[src/rtl/mpu_host_if_if.sv]
// Host/TPU bus bundle for mpu_host_if: host command/data words, TPU store/load
// streams, handshake strobes and the registered transfer header/status.
interface mpu_host_if_if #(
  parameter int DATA_W  = 32,
  parameter int NUM_TPU = 16
);
  logic              I_Req_IF;
  logic [DATA_W-1:0] I_Data_IF;
  logic              O_Vld_IF;
  logic [DATA_W-1:0] O_Data_IF;
  logic              I_Ack_MapMan;
  logic              I_Ack_ThMem;
  logic              I_No_ThMem;
  logic              I_Ack_Dispatch;
  logic              I_Commit;
  logic              O_St_Instr;
  logic [DATA_W-1:0] O_Instr;
  logic              O_Req;
  logic [DATA_W-1:0] O_Data;
  logic              I_Req;
  logic [DATA_W-1:0] I_Data;
  logic [DATA_W-1:0] O_Id;
  logic [DATA_W-1:0] O_Stride;
  logic [DATA_W-1:0] O_Base;
  logic [NUM_TPU-1:0] O_En_TPU;
  logic [4:0]        O_State;
  logic              O_Busy;

  // Host / TPU / manager side
  modport master (
    output I_Req_IF, I_Data_IF, I_Ack_MapMan, I_Ack_ThMem, I_No_ThMem,
           I_Ack_Dispatch, I_Commit, I_Req, I_Data,
    input  O_Vld_IF, O_Data_IF, O_St_Instr, O_Instr, O_Req, O_Data,
           O_Id, O_Stride, O_Base, O_En_TPU, O_State, O_Busy
  );

  // mpu_host_if side
  modport slave (
    input  I_Req_IF, I_Data_IF, I_Ack_MapMan, I_Ack_ThMem, I_No_ThMem,
           I_Ack_Dispatch, I_Commit, I_Req, I_Data,
    output O_Vld_IF, O_Data_IF, O_St_Instr, O_Instr, O_Req, O_Data,
           O_Id, O_Stride, O_Base, O_En_TPU, O_State, O_Busy
  );
endinterface

[src/rtl/mpu_host_if.sv]
// MPU host interface: decodes host command words, sequences run/program/data
// transfers and tracks status. Define MPU_HOST_IF_ERR_EN for malformed-command Err.
module mpu_host_if #(
  parameter int DATA_W  = 32,
  parameter int NUM_TPU = 16,
  parameter int LEN_W   = 16
) (
  input  logic        clock,
  input  logic        reset,
  mpu_host_if_if.slave bus
);

  typedef enum logic [3:0] {
    IDLE, RUN_ID, RUN_MAP, RUN_THMEM, RUN_DISP, STOP, SET_EN, ST_PROG,
    HDR_ID, HDR_STRIDE, HDR_BASE, HDR_LEN, ST_DATA, LD_DATA
  } state_t;

  localparam logic [LEN_W-1:0] ONE = LEN_W'(1);

  state_t             state, state_n;
  logic [LEN_W-1:0]   count, len;
  logic [DATA_W-1:0]  id_q, stride_q, base_q;
  logic [NUM_TPU-1:0] en_q;
  logic               ready, nothm, run, err, is_load;
  logic               set_ready, clr_ready, set_nothm, clr_nothm, set_run;
  logic               xfer, last_beat, in_data;
  logic [5:0]         cmd;

  assign cmd       = bus.I_Data_IF[5:0];
  assign in_data   = (state == ST_DATA) || (state == LD_DATA);
  assign xfer      = (state == ST_DATA) ? bus.I_Req_IF : bus.I_Req;
  assign last_beat = (count == len - ONE);

`ifdef MPU_HOST_IF_ERR_EN
  logic set_err;
`endif

  always_comb begin
    state_n   = state;
    set_ready = 1'b0;
    clr_ready = 1'b0;
    set_nothm = 1'b0;
    clr_nothm = 1'b0;
    set_run   = 1'b0;
`ifdef MPU_HOST_IF_ERR_EN
    set_err   = 1'b0;
`endif
    case (state)
      IDLE: if (bus.I_Req_IF) begin
        clr_nothm = 1'b1;
`ifdef MPU_HOST_IF_ERR_EN
        if (!$onehot(cmd)) set_err = 1'b1;
        else
`endif
        if (cmd[4]) state_n = STOP;
        else if (cmd[0]) begin state_n = RUN_ID;  clr_ready = 1'b1; end
        else if (cmd[1]) begin state_n = ST_PROG; clr_ready = 1'b1; end
        else if (cmd[2] || cmd[3]) begin state_n = HDR_ID; clr_ready = 1'b1; end
        else if (cmd[5]) state_n = SET_EN;
      end
      RUN_ID:  if (bus.I_Req_IF) state_n = RUN_MAP;
      RUN_MAP: if (bus.I_Ack_MapMan) state_n = RUN_THMEM;
      RUN_THMEM: if (bus.I_Ack_ThMem) begin
        if (bus.I_No_ThMem) begin state_n = IDLE; set_ready = 1'b1; end
        else state_n = RUN_DISP;
      end
      RUN_DISP: if (bus.I_Ack_Dispatch) begin state_n = IDLE; set_run = 1'b1; end
      STOP:     if (bus.I_Req_IF && bus.I_Data_IF[0]) state_n = RUN_DISP;
      SET_EN:   if (bus.I_Req_IF) state_n = IDLE;
      ST_PROG: if (bus.I_Ack_ThMem) begin
        state_n = IDLE;
        if (bus.I_No_ThMem) set_nothm = 1'b1;
        else                set_ready = 1'b1;
      end
      HDR_ID:     if (bus.I_Req_IF) state_n = HDR_STRIDE;
      HDR_STRIDE: if (bus.I_Req_IF) state_n = HDR_BASE;
      HDR_BASE:   if (bus.I_Req_IF) state_n = HDR_LEN;
      // Zero-length transfers complete here without a data phase
      HDR_LEN: if (bus.I_Req_IF) begin
        if (bus.I_Data_IF[LEN_W-1:0] == '0) begin state_n = IDLE; set_ready = 1'b1; end
        else state_n = is_load ? LD_DATA : ST_DATA;
      end
      ST_DATA, LD_DATA: if (xfer && last_beat) begin state_n = IDLE; set_ready = 1'b1; end
      default: state_n = IDLE;
    endcase
  end

  always_ff @(posedge clock) begin
    if (reset) begin
      state    <= IDLE;
      count    <= '0;
      len      <= '0;
      id_q     <= '0;
      stride_q <= '0;
      base_q   <= '0;
      en_q     <= '0;
      ready    <= 1'b0;
      nothm    <= 1'b0;
      run      <= 1'b0;
      is_load  <= 1'b0;
    end else begin
      state <= state_n;
      if (clr_ready)      ready <= 1'b0;
      else if (set_ready) ready <= 1'b1;
      if (set_nothm)      nothm <= 1'b1;
      else if (clr_nothm) nothm <= 1'b0;
      if (bus.I_Commit)   run   <= 1'b0;
      else if (set_run)   run   <= 1'b1;
      // StData outranks LdData when both bits are present
      if (state == IDLE && bus.I_Req_IF) is_load <= ~cmd[2];
      if (bus.I_Req_IF) begin
        case (state)
          HDR_ID:     id_q     <= bus.I_Data_IF;
          HDR_STRIDE: stride_q <= bus.I_Data_IF;
          HDR_BASE:   base_q   <= bus.I_Data_IF;
          HDR_LEN:    len      <= bus.I_Data_IF[LEN_W-1:0];
          SET_EN:     en_q     <= bus.I_Data_IF[NUM_TPU-1:0];
          default: ;
        endcase
      end
      if (state == HDR_LEN)     count <= '0;
      else if (in_data && xfer) count <= count + ONE;
    end
  end

`ifdef MPU_HOST_IF_ERR_EN
  always_ff @(posedge clock) begin
    if (reset)        err <= 1'b0;
    else if (set_err) err <= 1'b1;
  end
`else
  assign err = 1'b0;
`endif

  // Zero-latency passthroughs, forced quiet while reset is held
  assign bus.O_Req      = ~reset & (state == ST_DATA) & bus.I_Req_IF;
  assign bus.O_Data     = bus.O_Req ? bus.I_Data_IF : '0;
  assign bus.O_Vld_IF   = ~reset & (state == LD_DATA) & bus.I_Req;
  assign bus.O_Data_IF  = bus.O_Vld_IF ? bus.I_Data : '0;
  assign bus.O_St_Instr = ~reset & (state == ST_PROG) & bus.I_Req_IF;
  assign bus.O_Instr    = bus.O_St_Instr ? bus.I_Data_IF : '0;

  assign bus.O_Id     = id_q;
  assign bus.O_Stride = stride_q;
  assign bus.O_Base   = base_q;
  assign bus.O_En_TPU = en_q;
  assign bus.O_State  = {err, nothm, (state == STOP), run, ready};
  assign bus.O_Busy   = (state != IDLE);

endmodule

[src/flat_wrapper.sv]
// flat-port wrapper written by rule: the top's interface ports become plain ports
module mpu_host_if_flat 
#(
  parameter int DATA_W  = 32,
  parameter int NUM_TPU = 16,
  parameter int LEN_W   = 16
)
  (clock, reset, bus_I_Req_IF, bus_I_Data_IF, bus_I_Ack_MapMan, bus_I_Ack_ThMem, bus_I_No_ThMem, bus_I_Ack_Dispatch, bus_I_Commit, bus_I_Req, bus_I_Data, bus_O_Vld_IF, bus_O_Data_IF, bus_O_St_Instr, bus_O_Instr, bus_O_Req, bus_O_Data, bus_O_Id, bus_O_Stride, bus_O_Base, bus_O_En_TPU, bus_O_State, bus_O_Busy);
  mpu_host_if_if #(.DATA_W(DATA_W), .NUM_TPU(NUM_TPU)) bus_i ();
  input  logic clock;
  input  logic reset;
  input wire logic [$bits(bus_i.I_Req_IF)-1:0] bus_I_Req_IF;
  input wire logic [$bits(bus_i.I_Data_IF)-1:0] bus_I_Data_IF;
  input wire logic [$bits(bus_i.I_Ack_MapMan)-1:0] bus_I_Ack_MapMan;
  input wire logic [$bits(bus_i.I_Ack_ThMem)-1:0] bus_I_Ack_ThMem;
  input wire logic [$bits(bus_i.I_No_ThMem)-1:0] bus_I_No_ThMem;
  input wire logic [$bits(bus_i.I_Ack_Dispatch)-1:0] bus_I_Ack_Dispatch;
  input wire logic [$bits(bus_i.I_Commit)-1:0] bus_I_Commit;
  input wire logic [$bits(bus_i.I_Req)-1:0] bus_I_Req;
  input wire logic [$bits(bus_i.I_Data)-1:0] bus_I_Data;
  output wire logic [$bits(bus_i.O_Vld_IF)-1:0] bus_O_Vld_IF;
  output wire logic [$bits(bus_i.O_Data_IF)-1:0] bus_O_Data_IF;
  output wire logic [$bits(bus_i.O_St_Instr)-1:0] bus_O_St_Instr;
  output wire logic [$bits(bus_i.O_Instr)-1:0] bus_O_Instr;
  output wire logic [$bits(bus_i.O_Req)-1:0] bus_O_Req;
  output wire logic [$bits(bus_i.O_Data)-1:0] bus_O_Data;
  output wire logic [$bits(bus_i.O_Id)-1:0] bus_O_Id;
  output wire logic [$bits(bus_i.O_Stride)-1:0] bus_O_Stride;
  output wire logic [$bits(bus_i.O_Base)-1:0] bus_O_Base;
  output wire logic [$bits(bus_i.O_En_TPU)-1:0] bus_O_En_TPU;
  output wire logic [$bits(bus_i.O_State)-1:0] bus_O_State;
  output wire logic [$bits(bus_i.O_Busy)-1:0] bus_O_Busy;
  assign bus_i.I_Req_IF = bus_I_Req_IF;
  assign bus_i.I_Data_IF = bus_I_Data_IF;
  assign bus_i.I_Ack_MapMan = bus_I_Ack_MapMan;
  assign bus_i.I_Ack_ThMem = bus_I_Ack_ThMem;
  assign bus_i.I_No_ThMem = bus_I_No_ThMem;
  assign bus_i.I_Ack_Dispatch = bus_I_Ack_Dispatch;
  assign bus_i.I_Commit = bus_I_Commit;
  assign bus_i.I_Req = bus_I_Req;
  assign bus_i.I_Data = bus_I_Data;
  assign bus_O_Vld_IF = bus_i.O_Vld_IF;
  assign bus_O_Data_IF = bus_i.O_Data_IF;
  assign bus_O_St_Instr = bus_i.O_St_Instr;
  assign bus_O_Instr = bus_i.O_Instr;
  assign bus_O_Req = bus_i.O_Req;
  assign bus_O_Data = bus_i.O_Data;
  assign bus_O_Id = bus_i.O_Id;
  assign bus_O_Stride = bus_i.O_Stride;
  assign bus_O_Base = bus_i.O_Base;
  assign bus_O_En_TPU = bus_i.O_En_TPU;
  assign bus_O_State = bus_i.O_State;
  assign bus_O_Busy = bus_i.O_Busy;
  mpu_host_if #(.DATA_W(DATA_W), .NUM_TPU(NUM_TPU), .LEN_W(LEN_W)) u_core (.clock(clock), .reset(reset), .bus(bus_i));
endmodule
[config.mk]
export PLATFORM = asap7
export DESIGN_NAME = mpu_host_if_flat
export DESIGN_NICKNAME = d
export VERILOG_FILES = /design/src/rtl/mpu_host_if_if.sv /design/src/rtl/mpu_host_if.sv /design/src/flat_wrapper.sv
export SDC_FILE = /design/constraint.sdc
export NUM_CORES = 1
export LEC_CHECK = 0
export BUFFER_PORTS_ARGS = -buffer_cell BUFx2_ASAP7_75t_R
export CORE_UTILIZATION = 30
export CORNER = BC
export DETAILED_ROUTE_END_ITERATION = 6
export MAX_ROUTING_LAYER = M5
export RECOVER_POWER = 50
export REMOVE_ABC_BUFFERS = 1
export SYNTH_ARGS = -nofsm -noshare
export SYNTH_HDL_FRONTEND = slang
export SYNTH_SLANG_ARGS = --single-unit
export TNS_END_PERCENT = 100
[constraint.sdc]
# times in ps, capacitances in fF
create_clock -name clock -period 288 [get_ports clock]
set_input_delay 14.4 -clock clock [delete_from_list [all_inputs] [get_ports clock]]
set_output_delay 14.4 -clock clock [all_outputs]
set_load 5 [all_outputs]
==> results of run 1 <==
power by group:
group | leakage, uW | switching (uW) | internal [uW] | total [uW]
sequential | 0.0250 | 44.9 | 910 | 955
clock | 0.00597 | 336 | 586 | 923
combinational | 0.0726 | 380 | 315 | 696
total | 0.104 | 762 | 1810 | 2570
critical path, delay by kind of cell (launching register included):
| family | cells | cell delay (ps) |
|---|---|---|
| buffers and inverters | 3 | 59 |
| AND/OR/NAND/NOR | 4 | 85 |
| flip-flops | 1 | 40 |
final cells by class:
type	instances	area, um2	share of cell area
multi-input cells	543	56.0	0.374
clock buffers	28	5.90	0.0395
well taps	140	4.08	0.0273
repair buffers	433	32.5	0.217
flip-flops and latches	152	44.3	0.297
tie cells	1	0.0437	0.000293
clock inverters	4	0.598	0.00400
inverters	138	6.07	0.0406
synth_stat cells, types with 2 or more instances:
| library cell | n |
|---|---|
| XNOR2x2 | 12 |
| OA211x2 | 137 |
| AOI211x1 | 3 |
| OR4x1 | 9 |
| XOR2x2 | 13 |
| AO21x1 | 10 |
| DFFHQNx1 | 152 |
| OAI21x1 | 5 |
| AND5x1 | 7 |
| AOI21x1 | 2 |
| AND4x1 | 12 |
| BUFx2 | 64 |
| BUFx3 | 2 |
| INVx1 | 138 |
| NOR2x1 | 8 |
| OR2x2 | 10 |
| OA21x2 | 6 |
| AND3x1 | 27 |
| OR5x1 | 7 |
| NAND2x1 | 145 |
| AND2x2 | 104 |
| OA22x2 | 2 |
| OR3x1 | 11 |
kinds of logic (layout without fill, tap and decap cells):
kind of cell,Yosys count,after routing,share of synthesized area
buf+inv,204,603,0.0980
flops,152,152,0.399
other cells,1,1,0.000394
compound gates,171,171,0.182
xor+xnor,25,25,0.0361
simple gates,347,347,0.284
state kept, by name, indices dropped and copies added (netlist names):
register / cells
u_core.state: 4
u_core.bus.O_Stride: 32
u_core.bus.O_En_TPU: 16
u_core.nothm: 1
u_core.is_load: 1
u_core.bus.O_Id: 32
u_core.ready: 1
u_core.bus.O_Base: 32
u_core.run: 1
u_core.count: 16
u_core.len: 16
what timing repair did:
item / in CTS / in global routing
cloned: 0 / 0
endpoints found under the setup margin: 86 / 54
hold buffers: 114 / 0
setup buffers: 3 / 0
gates resized for setup: 6 / 6
endpoints found under the hold margin: 135 / 0
how the worst max path moves through the flow:
| stage | start | end | slack, ps | depth (start not counted) |
|---|---|---|---|---|
| after floorplan | reset | bus_O_Data_IF[0] | -59 | 3 |
| after global placement | u_core.len[4] | u_core.state[1] | 36 | 7 |
| after detailed placement | u_core.len[4] | u_core.state[1] | 34 | 7 |
| after CTS | u_core.state[0] | bus_O_Instr[7] | 1 | 7 |
| after global routing | u_core.state[0] | bus_O_Instr[9] | 2 | 7 |
| final | u_core.state[0] | bus_O_Instr[7] | 10 | 7 |
per-layer routing:
layer	track usage	share of wire
M5	0.0293	0.051
M6	-	0
M4	0.0402	0.10
M7	-	0
M3	0.160	0.45
M2	0.185	0.40
metrics by stage:
step / setup TNS, ps / instances / setup slack [ps]
2_1_floorplan: -8546 / 834 / -58.7
3_3_place_gp: 0 / 1290 / 36.2
3_5_place_dp: 0 / 1290 / 34.3
4_1_cts: 0 / 1439 / 1.13
5_1_grt: 0 / 1439 / 1.68
6_report: 0 / 1439 / 10.2
==> results.md, run 1 <==
* CP arrival at 263 ps
* Worst Path Required at 274 ps
* RePlAce Congestion at 0.637
* R2r setup slk at 30 ps
* Final hold violation count at 0
* Grt ovf at 0
* Worst-path clk slew at 12 ps
* 1st-pass router iterations at 4
* Min-Delay Startpoint: reset
* Tmin final at 278 ps
* I/O pins at 290
* GRT Resource Usage Total at 0.110
* Most common cell after layout, fill and taps aside: BUFx2
* Hold Crit Depth at 5
* PD cells at 17,200 nW/um2
* ANT nets after route at 0
* Clk_skew at 4.30 ps
* Post-synthesis register bit count at 152
* First-pass GRT wire length at 4830 um
* Synth area leaders: DFFHQNx1 40%, OA211x2 14%, NAND2x1 11%
* Die width at 21.2 um
* M4 wire length at 322 um
* Post-route M2 wirelength at 1260 um
* Dpl hpwl at 2220 um
* ANT cells at 0
* Max Slew Vio Count at 0
* Root Driver: BUFx4
* Post-Synthesis Cell Area at 111 um2
* Vias in the first global route at 9,031
* Hold slack at 4.05 ps
* Worst Tran Pin Value at 291 ps
* Vias/cell at 6.62
* IO buf count at 288
* Clock latency on the worst-skew pair at 64 ps
* Area leader, netlist: DFFHQNx1
* Synth Area per Inst at 0.123 um2
* Post-route cell area at 149 um2
* Crit path max fanout at 21
* Most frequent cells in the layout: 408 x BUFx2, 152 x DFFHQNx1, 145 x NAND2x1
* Max clock buf depth at 2
* Area delta synth->final at 34.7%
* Initial DRC count at 177
* Avg WL per Cell at 2.22 um
* Starting density of the core at 0.306
* DRT Wirelength at 3190 um
* Die Area at 451 um2
* RR Startpoint: u_core.len[4]
* Startpoint Class: register
* Slew HR at 0.0913
* Ys async rst share at 0
* Crit path capture type: primary output
* Crit Path Category: reg -> out
* CTS tree: done
* Via count at 9,530
* M3 wire length at 1440 um
* Placed Area at 134 um2
* YS warnings at 1
* Final net count at 1,359
* Peak supply drop at 5.76 mV
* Worst Hold Class: in -> reg
* Post-synth top flop: DFFHQNx1
* Largest net degree at the start of global routing at 113
* H-tree depth at 4
* Share of layout cells above drive strength 1 at 0.589
* Period utilization at 0.964
* Clk sinks at 152
* Post-Synthesis Cells at 900
* Pwr Total at 2570 uW
* Distinct cells, synth at 37
* MaxCap Viol Count at 0
* Post-synthesis sequential area ratio at 0.399
* CP peak stage delay at 40 ps
* R2r endpoint: u_core.state[2]
* Crit path cell chain: BUFx4f -> NOR2x2 -> AND3x1 -> AND3x4 -> BUFx6f -> AND2x2 -> BUFx2
* # fillers at 1,807
* Post-Route Utilization at 0.413
* DRC at 0
* Status: completed
* Die H at 21.2 um
* Leakage Power at 0.104 uW
* Reg2Reg Depth at 8
* Cell row count at 70
* Setup violators final at 0
* Hold Path Sink: u_core.state[0]
* Max Clk Rate at 3600 MHz
* Synth top area share at 0.399
* TritonCTS Buffers at 17
* CP max stage cell: DFFHQNx1
* Core footprint at 362 um2
* Unrepaired setup endpoints after global routing: false
No activity file was read; power rests on OpenSTA's default activity.
==> inputs of run 2 (changes only) <==
--- a/config.mk
+++ b/config.mk
@@ -6,9 +6,10 @@
 export NUM_CORES = 1
 export LEC_CHECK = 0
 export BUFFER_PORTS_ARGS = -buffer_cell BUFx2_ASAP7_75t_R
-export CORE_UTILIZATION = 30
+export CORE_UTILIZATION = 35
 export CORNER = BC
 export DETAILED_ROUTE_END_ITERATION = 6
+export HOLD_SLACK_MARGIN = 10.0
 export MAX_ROUTING_LAYER = M5
 export RECOVER_POWER = 50
 export REMOVE_ABC_BUFFERS = 1
==> run 2 against run 1 <==
  * Critical path depth shrank 1
  * Power shrank 1.7%
  * Count of clock-buffer cells in the layout shrank 1
  * Sequential power is essentially flat
  * Cell count grew 2.0%
  * Global-route usage grew 1.2 points
  * Via count grew 0.73%
  * First-iteration DRC count grew 11%
  * Worst hold slack gained 8.0 ps
==> results.md, run 2 (synthesis gave the netlist of run 1 again) <==
* Status: completed
* R2r endpoint: u_core.count[12]
* Cell row count at 65
* Most frequent cells in the layout: 448 x BUFx2, 152 x DFFHQNx1, 145 x NAND2x1
* Hold slack at 12.0 ps
* CP peak stage delay at 46 ps
* Vias in the first global route at 8,968
* Most common cell after layout, fill and taps aside: BUFx2
* Clk sinks at 152
* Root Driver: BUFx4
* Final hold violation count at 0
* PD cells at 16,600 nW/um2
* DRT Wirelength at 3100 um
* RePlAce Congestion at 0.626
* Grt ovf at 0
* Crit Path Category: reg -> out
* Share of layout cells above drive strength 1 at 0.602
* GRT Resource Usage Total at 0.122
* I/O pins at 290
* Hold Path Sink: u_core.bus.O_Base[5]
* 1st-pass router iterations at 4
* Min-Delay Startpoint: bus_I_Data_IF[5]
* CP max stage cell: DFFHQNx1
* TritonCTS Buffers at 17
* Post-route M2 wirelength at 1230 um
* Worst Hold Class: in -> reg
* Core footprint at 312 um2
* Final net count at 1,398
* Unrepaired setup endpoints after global routing: true
* Tmin final at 281 ps
* MaxCap Viol Count at 0
* Peak supply drop at 5.61 mV
* Worst Path Required at 274 ps
* M4 wire length at 385 um
* Clk_skew at 4.13 ps
* CP arrival at 266 ps
* Period utilization at 0.974
* Initial DRC count at 196
* Crit path capture type: primary output
* Worst-path clk slew at 15 ps
* CP dominant cell by count: AND2x2
* Slew HR at 0.469
* TNS Setup at 0 ps
* Starting density of the core at 0.356
* Pwr Total at 2530 uW
* RR Startpoint: u_core.state[2]
* Area delta synth->final at 37.1%
* Setup violators final at 0
* M3 wire length at 1360 um
* Reg2Reg Depth at 8
* CTS tree: done
* First-pass GRT wire length at 4650 um
* Crit path cell chain: BUFx6f -> AND2x2 -> AND4x1 -> BUFx5 -> AND2x2 -> BUFx2
* H-tree depth at 4
* Clock latency on the worst-skew pair at 63 ps
* Die H at 19.8 um
* Avg WL per Cell at 2.11 um
* Largest net degree at the start of global routing at 115
* ANT nets after route at 0
* Post-route cell area at 152 um2
* Via count at 9,600
* Die width at 19.8 um
* Placed Area at 133 um2
* Vias/cell at 6.54
* Worst Tran Pin Value at 170 ps
* Max Clk Rate at 3560 MHz
* Die Area at 392 um2
* Hold Crit Depth at 4
* Startpoint Class: register
* Max clock buf depth at 2
* Leakage Power at 0.106 uW
* ANT cells at 0
* R2r setup slk at 21 ps
* Max Slew Vio Count at 0
* Crit path max fanout at 24
* DRC at 0
* IO buf count at 288
* Dpl hpwl at 2070 um
[run 2: timing repair]
action                                 4_1_cts  5_1_grt
setup buffers                                1        2
gates resized for setup                      3       19
pin swaps                                    0        5
endpoints found under the hold margin      146        0
setup endpoints to repair                   56       62
hold buffers                               157        0
[run 2: layer usage]
metal,share of wire,track usage,up-vias
M6,0,-,0
M1,-,-,3810
M5,0.041,0.0251,0
M2,0.40,0.214,5039
M7,0,-,-
M3,0.44,0.175,599
M4,0.12,0.0477,152
[run 2: report_power, final]
group          total (uW)  switching [uW]  internal [uW]
clock                 870             334            536
combinational         703             380            322
sequential            955            44.9            910
total                2530             760           1770
[run 2: layout make-up]
| cell class | instances | area (um2) |
|---|---|---|
| fill | 1632 | 160 |
| clock inverter | 5 | 0.496 |
| multi-input combinational | 543 | 56.7 |
| sequential | 152 | 44.3 |
| inverter | 138 | 6.07 |
| timing repair buffer | 472 | 35.3 |
| clock buffer | 27 | 5.44 |
| tie | 1 | 0.0437 |
| tap | 130 | 3.79 |
[run 2: how the worst max path moves through the flow]
stage,depth (start not counted),from,endpoint
floorplan,3,reset,bus_O_Data_IF[0]
global placement,7,u_core.state[2],u_core.count[12]
detailed placement,7,u_core.state[2],u_core.count[12]
CTS,7,u_core.state[0],bus_O_Instr[28]
global route,6,u_core.state[0],bus_O_Data[4]
finish,6,u_core.state[0],bus_O_Data[5]
[run 2: per-stage QoR]
step	std cells	util	setup WS, ps
floorplan	834	-	-58.7
global placement	1276	0.428	28.8
detailed placement	1276	0.428	26.2
CTS	1466	0.485	0.837
global route	1468	0.488	-1.75
finish	1468	0.488	7.41
[run 2: worst max-delay path, delay by kind of cell, from the launching register on]
kind	cells	cell delay, ps
buffers and inverters	3	63
AND/OR/NAND/NOR	3	73
flip-flops	1	46
==> inputs of run 3 (changes only) <==
==> constraint.sdc (replaced) <==
# times in ps, capacitances in fF
create_clock -name clock -period 300 [get_ports clock]
set_input_delay 15 -clock clock [delete_from_list [all_inputs] [get_ports clock]]
set_output_delay 15 -clock clock [all_outputs]
set_load 5 [all_outputs]
==> run 3 against run 2 <==
  * Non-clock buffer count decreased by 1
  * Critical path type unchanged
  * Global-route usage is 0.12 points lower
  * Combinational power is 6.1% lower
  * Worst hold slack improved by 2.4 ps
  * First-iteration DRC count is 12% lower
  * Count of clock-buffer cells in the layout shrank 5
  * Wire length is 1.5% lower
  * Worst setup slack better by 3.6 ps
  * Die area stayed put
==> results.md, run 3 (synthesis gave the netlist of run 1 again) <==
* Die H at 19.8 um
* Via count at 9,637
* Die Area at 392 um2
* TritonCTS Buffers at 17
* DRC at 0
* Avg WL per Cell at 2.08 um
* Pwr Total at 2340 uW
* First-pass GRT wire length at 4620 um
* Startpoint Class: register
* 1st-pass router iterations at 4
* Max Clk Rate at 3460 MHz
* Worst Path Required at 285 ps
* Reg area at 44.3 um2
* Most common cell after layout, fill and taps aside: BUFx2
* H-tree depth at 4
* Cell row count at 65
* Initial DRC count at 172
* Share of layout cells above drive strength 1 at 0.599
* Status: completed
* Slew HR at 0.327
* Most frequent cells in the layout: 449 x BUFx2, 152 x DFFHQNx1, 145 x NAND2x1
* Post CTS Setup Buffer Count at 0
* RePlAce Congestion at 0.635
* CP max stage cell: DFFHQNx1
* CP arrival at 274 ps
* Crit path cell chain: BUFx6f -> INVx2 -> AND3x1 -> AND3x1 -> BUFx3 -> AND2x2 -> BUFx2
* Clock latency on the worst-skew pair at 64 ps
* Tmin final at 289 ps
* Clk sinks at 152
* Sw Ratio at 0.316
* IO buf count at 288
* Worst-path clk slew at 13 ps
* Area of the multi-input gates at 56.0 um2
* PD cells at 15,500 nW/um2
* CTS tree: done
* Clk_skew at 4.95 ps
* Reg power frac at 0.392
* Int Pwr at 1600 uW
* CP dominant cell by count: AND3x1
* Unrepaired setup endpoints after global routing: false
* Period utilization at 0.963
* R2r setup slk at 39 ps
* Root Driver: BUFx4
* Vias/cell at 6.57
* Largest net degree at the start of global routing at 103
* Worst Tran Pin Value at 215 ps
* ANT nets after route at 0
* GRT Resource Usage Total at 0.121
* Peak supply drop at 4.76 mV
* Crit path capture type: primary output
* I/O pins at 290
* Grt ovf at 0
* Vias in the first global route at 9,003
* Clock network power share at 0.327
* Die width at 19.8 um
* Logic gate share of total power at 0.281
* Setup violators final at 0
* MaxCap Viol Count at 0
* Final hold violation count at 0
* ANT cells at 0
* Crit Path Category: reg -> out
* Crit path max fanout at 24
* DRT Wirelength at 3050 um
* # fillers at 1,662
* Worst Hold Class: in -> reg
* Max clock buf depth at 2
* Dpl hpwl at 2070 um
* Leakage Power at 0.104 uW
* Starting density of the core at 0.356
* CP peak stage delay at 47 ps
* Final net count at 1,397
* Switch Pwr at 740 uW
* Post-Route Utilization at 0.484
* Max Slew Vio Count at 0
* Area delta synth->final at 35.9%
* Core footprint at 312 um2
==> run 3: cell count changes in the layout (fill, tap and decap cells not counted), moves of 2 or more <==
| cell | delta |
|---|---|
| INVx5 | -2 |
| INVx6 | +3 |
| BUFx5 | -2 |
| OR4x2 | -2 |
| INVx3 | +3 |
| AND2x4 | -11 |
| AND2x2 | +11 |
| BUFx12 | -2 |
| OR4x1 | +2 |
==> run 3: worst max-delay path: cells and delay by family, from the launching register on <==
family / cells / cell delay (ps)
buf+inv: 4 / 78
simple gates: 3 / 69
flops: 1 / 47
==> run 3: final timing paths <==
path / startpoint / end / cells after the start
worst min-delay path: bus_I_Data_IF[0] / u_core.bus.O_Id[0] / 4
worst max-delay path: u_core.state[2] / bus_O_Instr[16] / 7
worst max register to register: u_core.state[2] / u_core.count[12] / 7
worst min register to register: u_core.count[14] / u_core.count[14] / 2
==> run 3: cell type report <==
| type | count | share of cell area |
|---|---|---|
| Clock buffer | 22 | 0.0291 |
| Clock inverter | 10 | 0.00783 |
| Inverter | 138 | 0.0402 |
| Tie cell | 1 | 0.000290 |
| Sequential cell | 152 | 0.294 |
| Multi-Input combinational cell | 543 | 0.371 |
| Tap cell | 130 | 0.0251 |
| Timing Repair Buffer | 471 | 0.232 |
==> run 3: power groups by stage <==
stage	sequential, uW	combinational [uW]	clock [uW]
2_1_floorplan	960	448	0
3_3_place_gp	943	605	0
3_5_place_dp	943	605	0
4_1_cts	919	658	773
5_1_grt	921	689	798
6_report	919	660	766
==> run 3: what timing repair did <==
action,in CTS,in global routing
setup endpoints to repair,35,26
gates cloned,0,0
resized for setup,2,3
hold buffers,157,0
endpoints found under the hold margin,146,0
==> run 3: routing by layer <==
| layer | vias to the layer above | global-route usage | wire [um] | share of wire |
|---|---|---|---|---|
| M7 | - | - | 0 | 0 |
| M6 | 0 | - | 0 | 0 |
| M5 | 0 | 0.0267 | 135 | 0.044 |
| M4 | 162 | 0.0477 | 370 | 0.12 |
| M3 | 589 | 0.173 | 1350 | 0.44 |
| M2 | 5078 | 0.210 | 1200 | 0.39 |
| M1 | 3808 | - | - | - |
==> run 3: per-stage QoR <==
| stage | cell area (um2) | hold slack (ps) | instances | TNS [ps] | worst slack (ps) |
|---|---|---|---|---|---|
| 2_1_floorplan | 106 | 10.3 | 834 | -6322 | -47.9 |
| 3_3_place_gp | 134 | 31.6 | 1278 | 0 | 39.6 |
| 3_5_place_dp | 134 | 31.9 | 1278 | 0 | 37.3 |
| 5_1_grt | 151 | 13.0 | 1467 | 0 | 1.49 |
| 4_1_cts | 151 | 11.6 | 1467 | 0 | 7.28 |
| 6_report | 151 | 14.5 | 1467 | 0 | 11.0 |
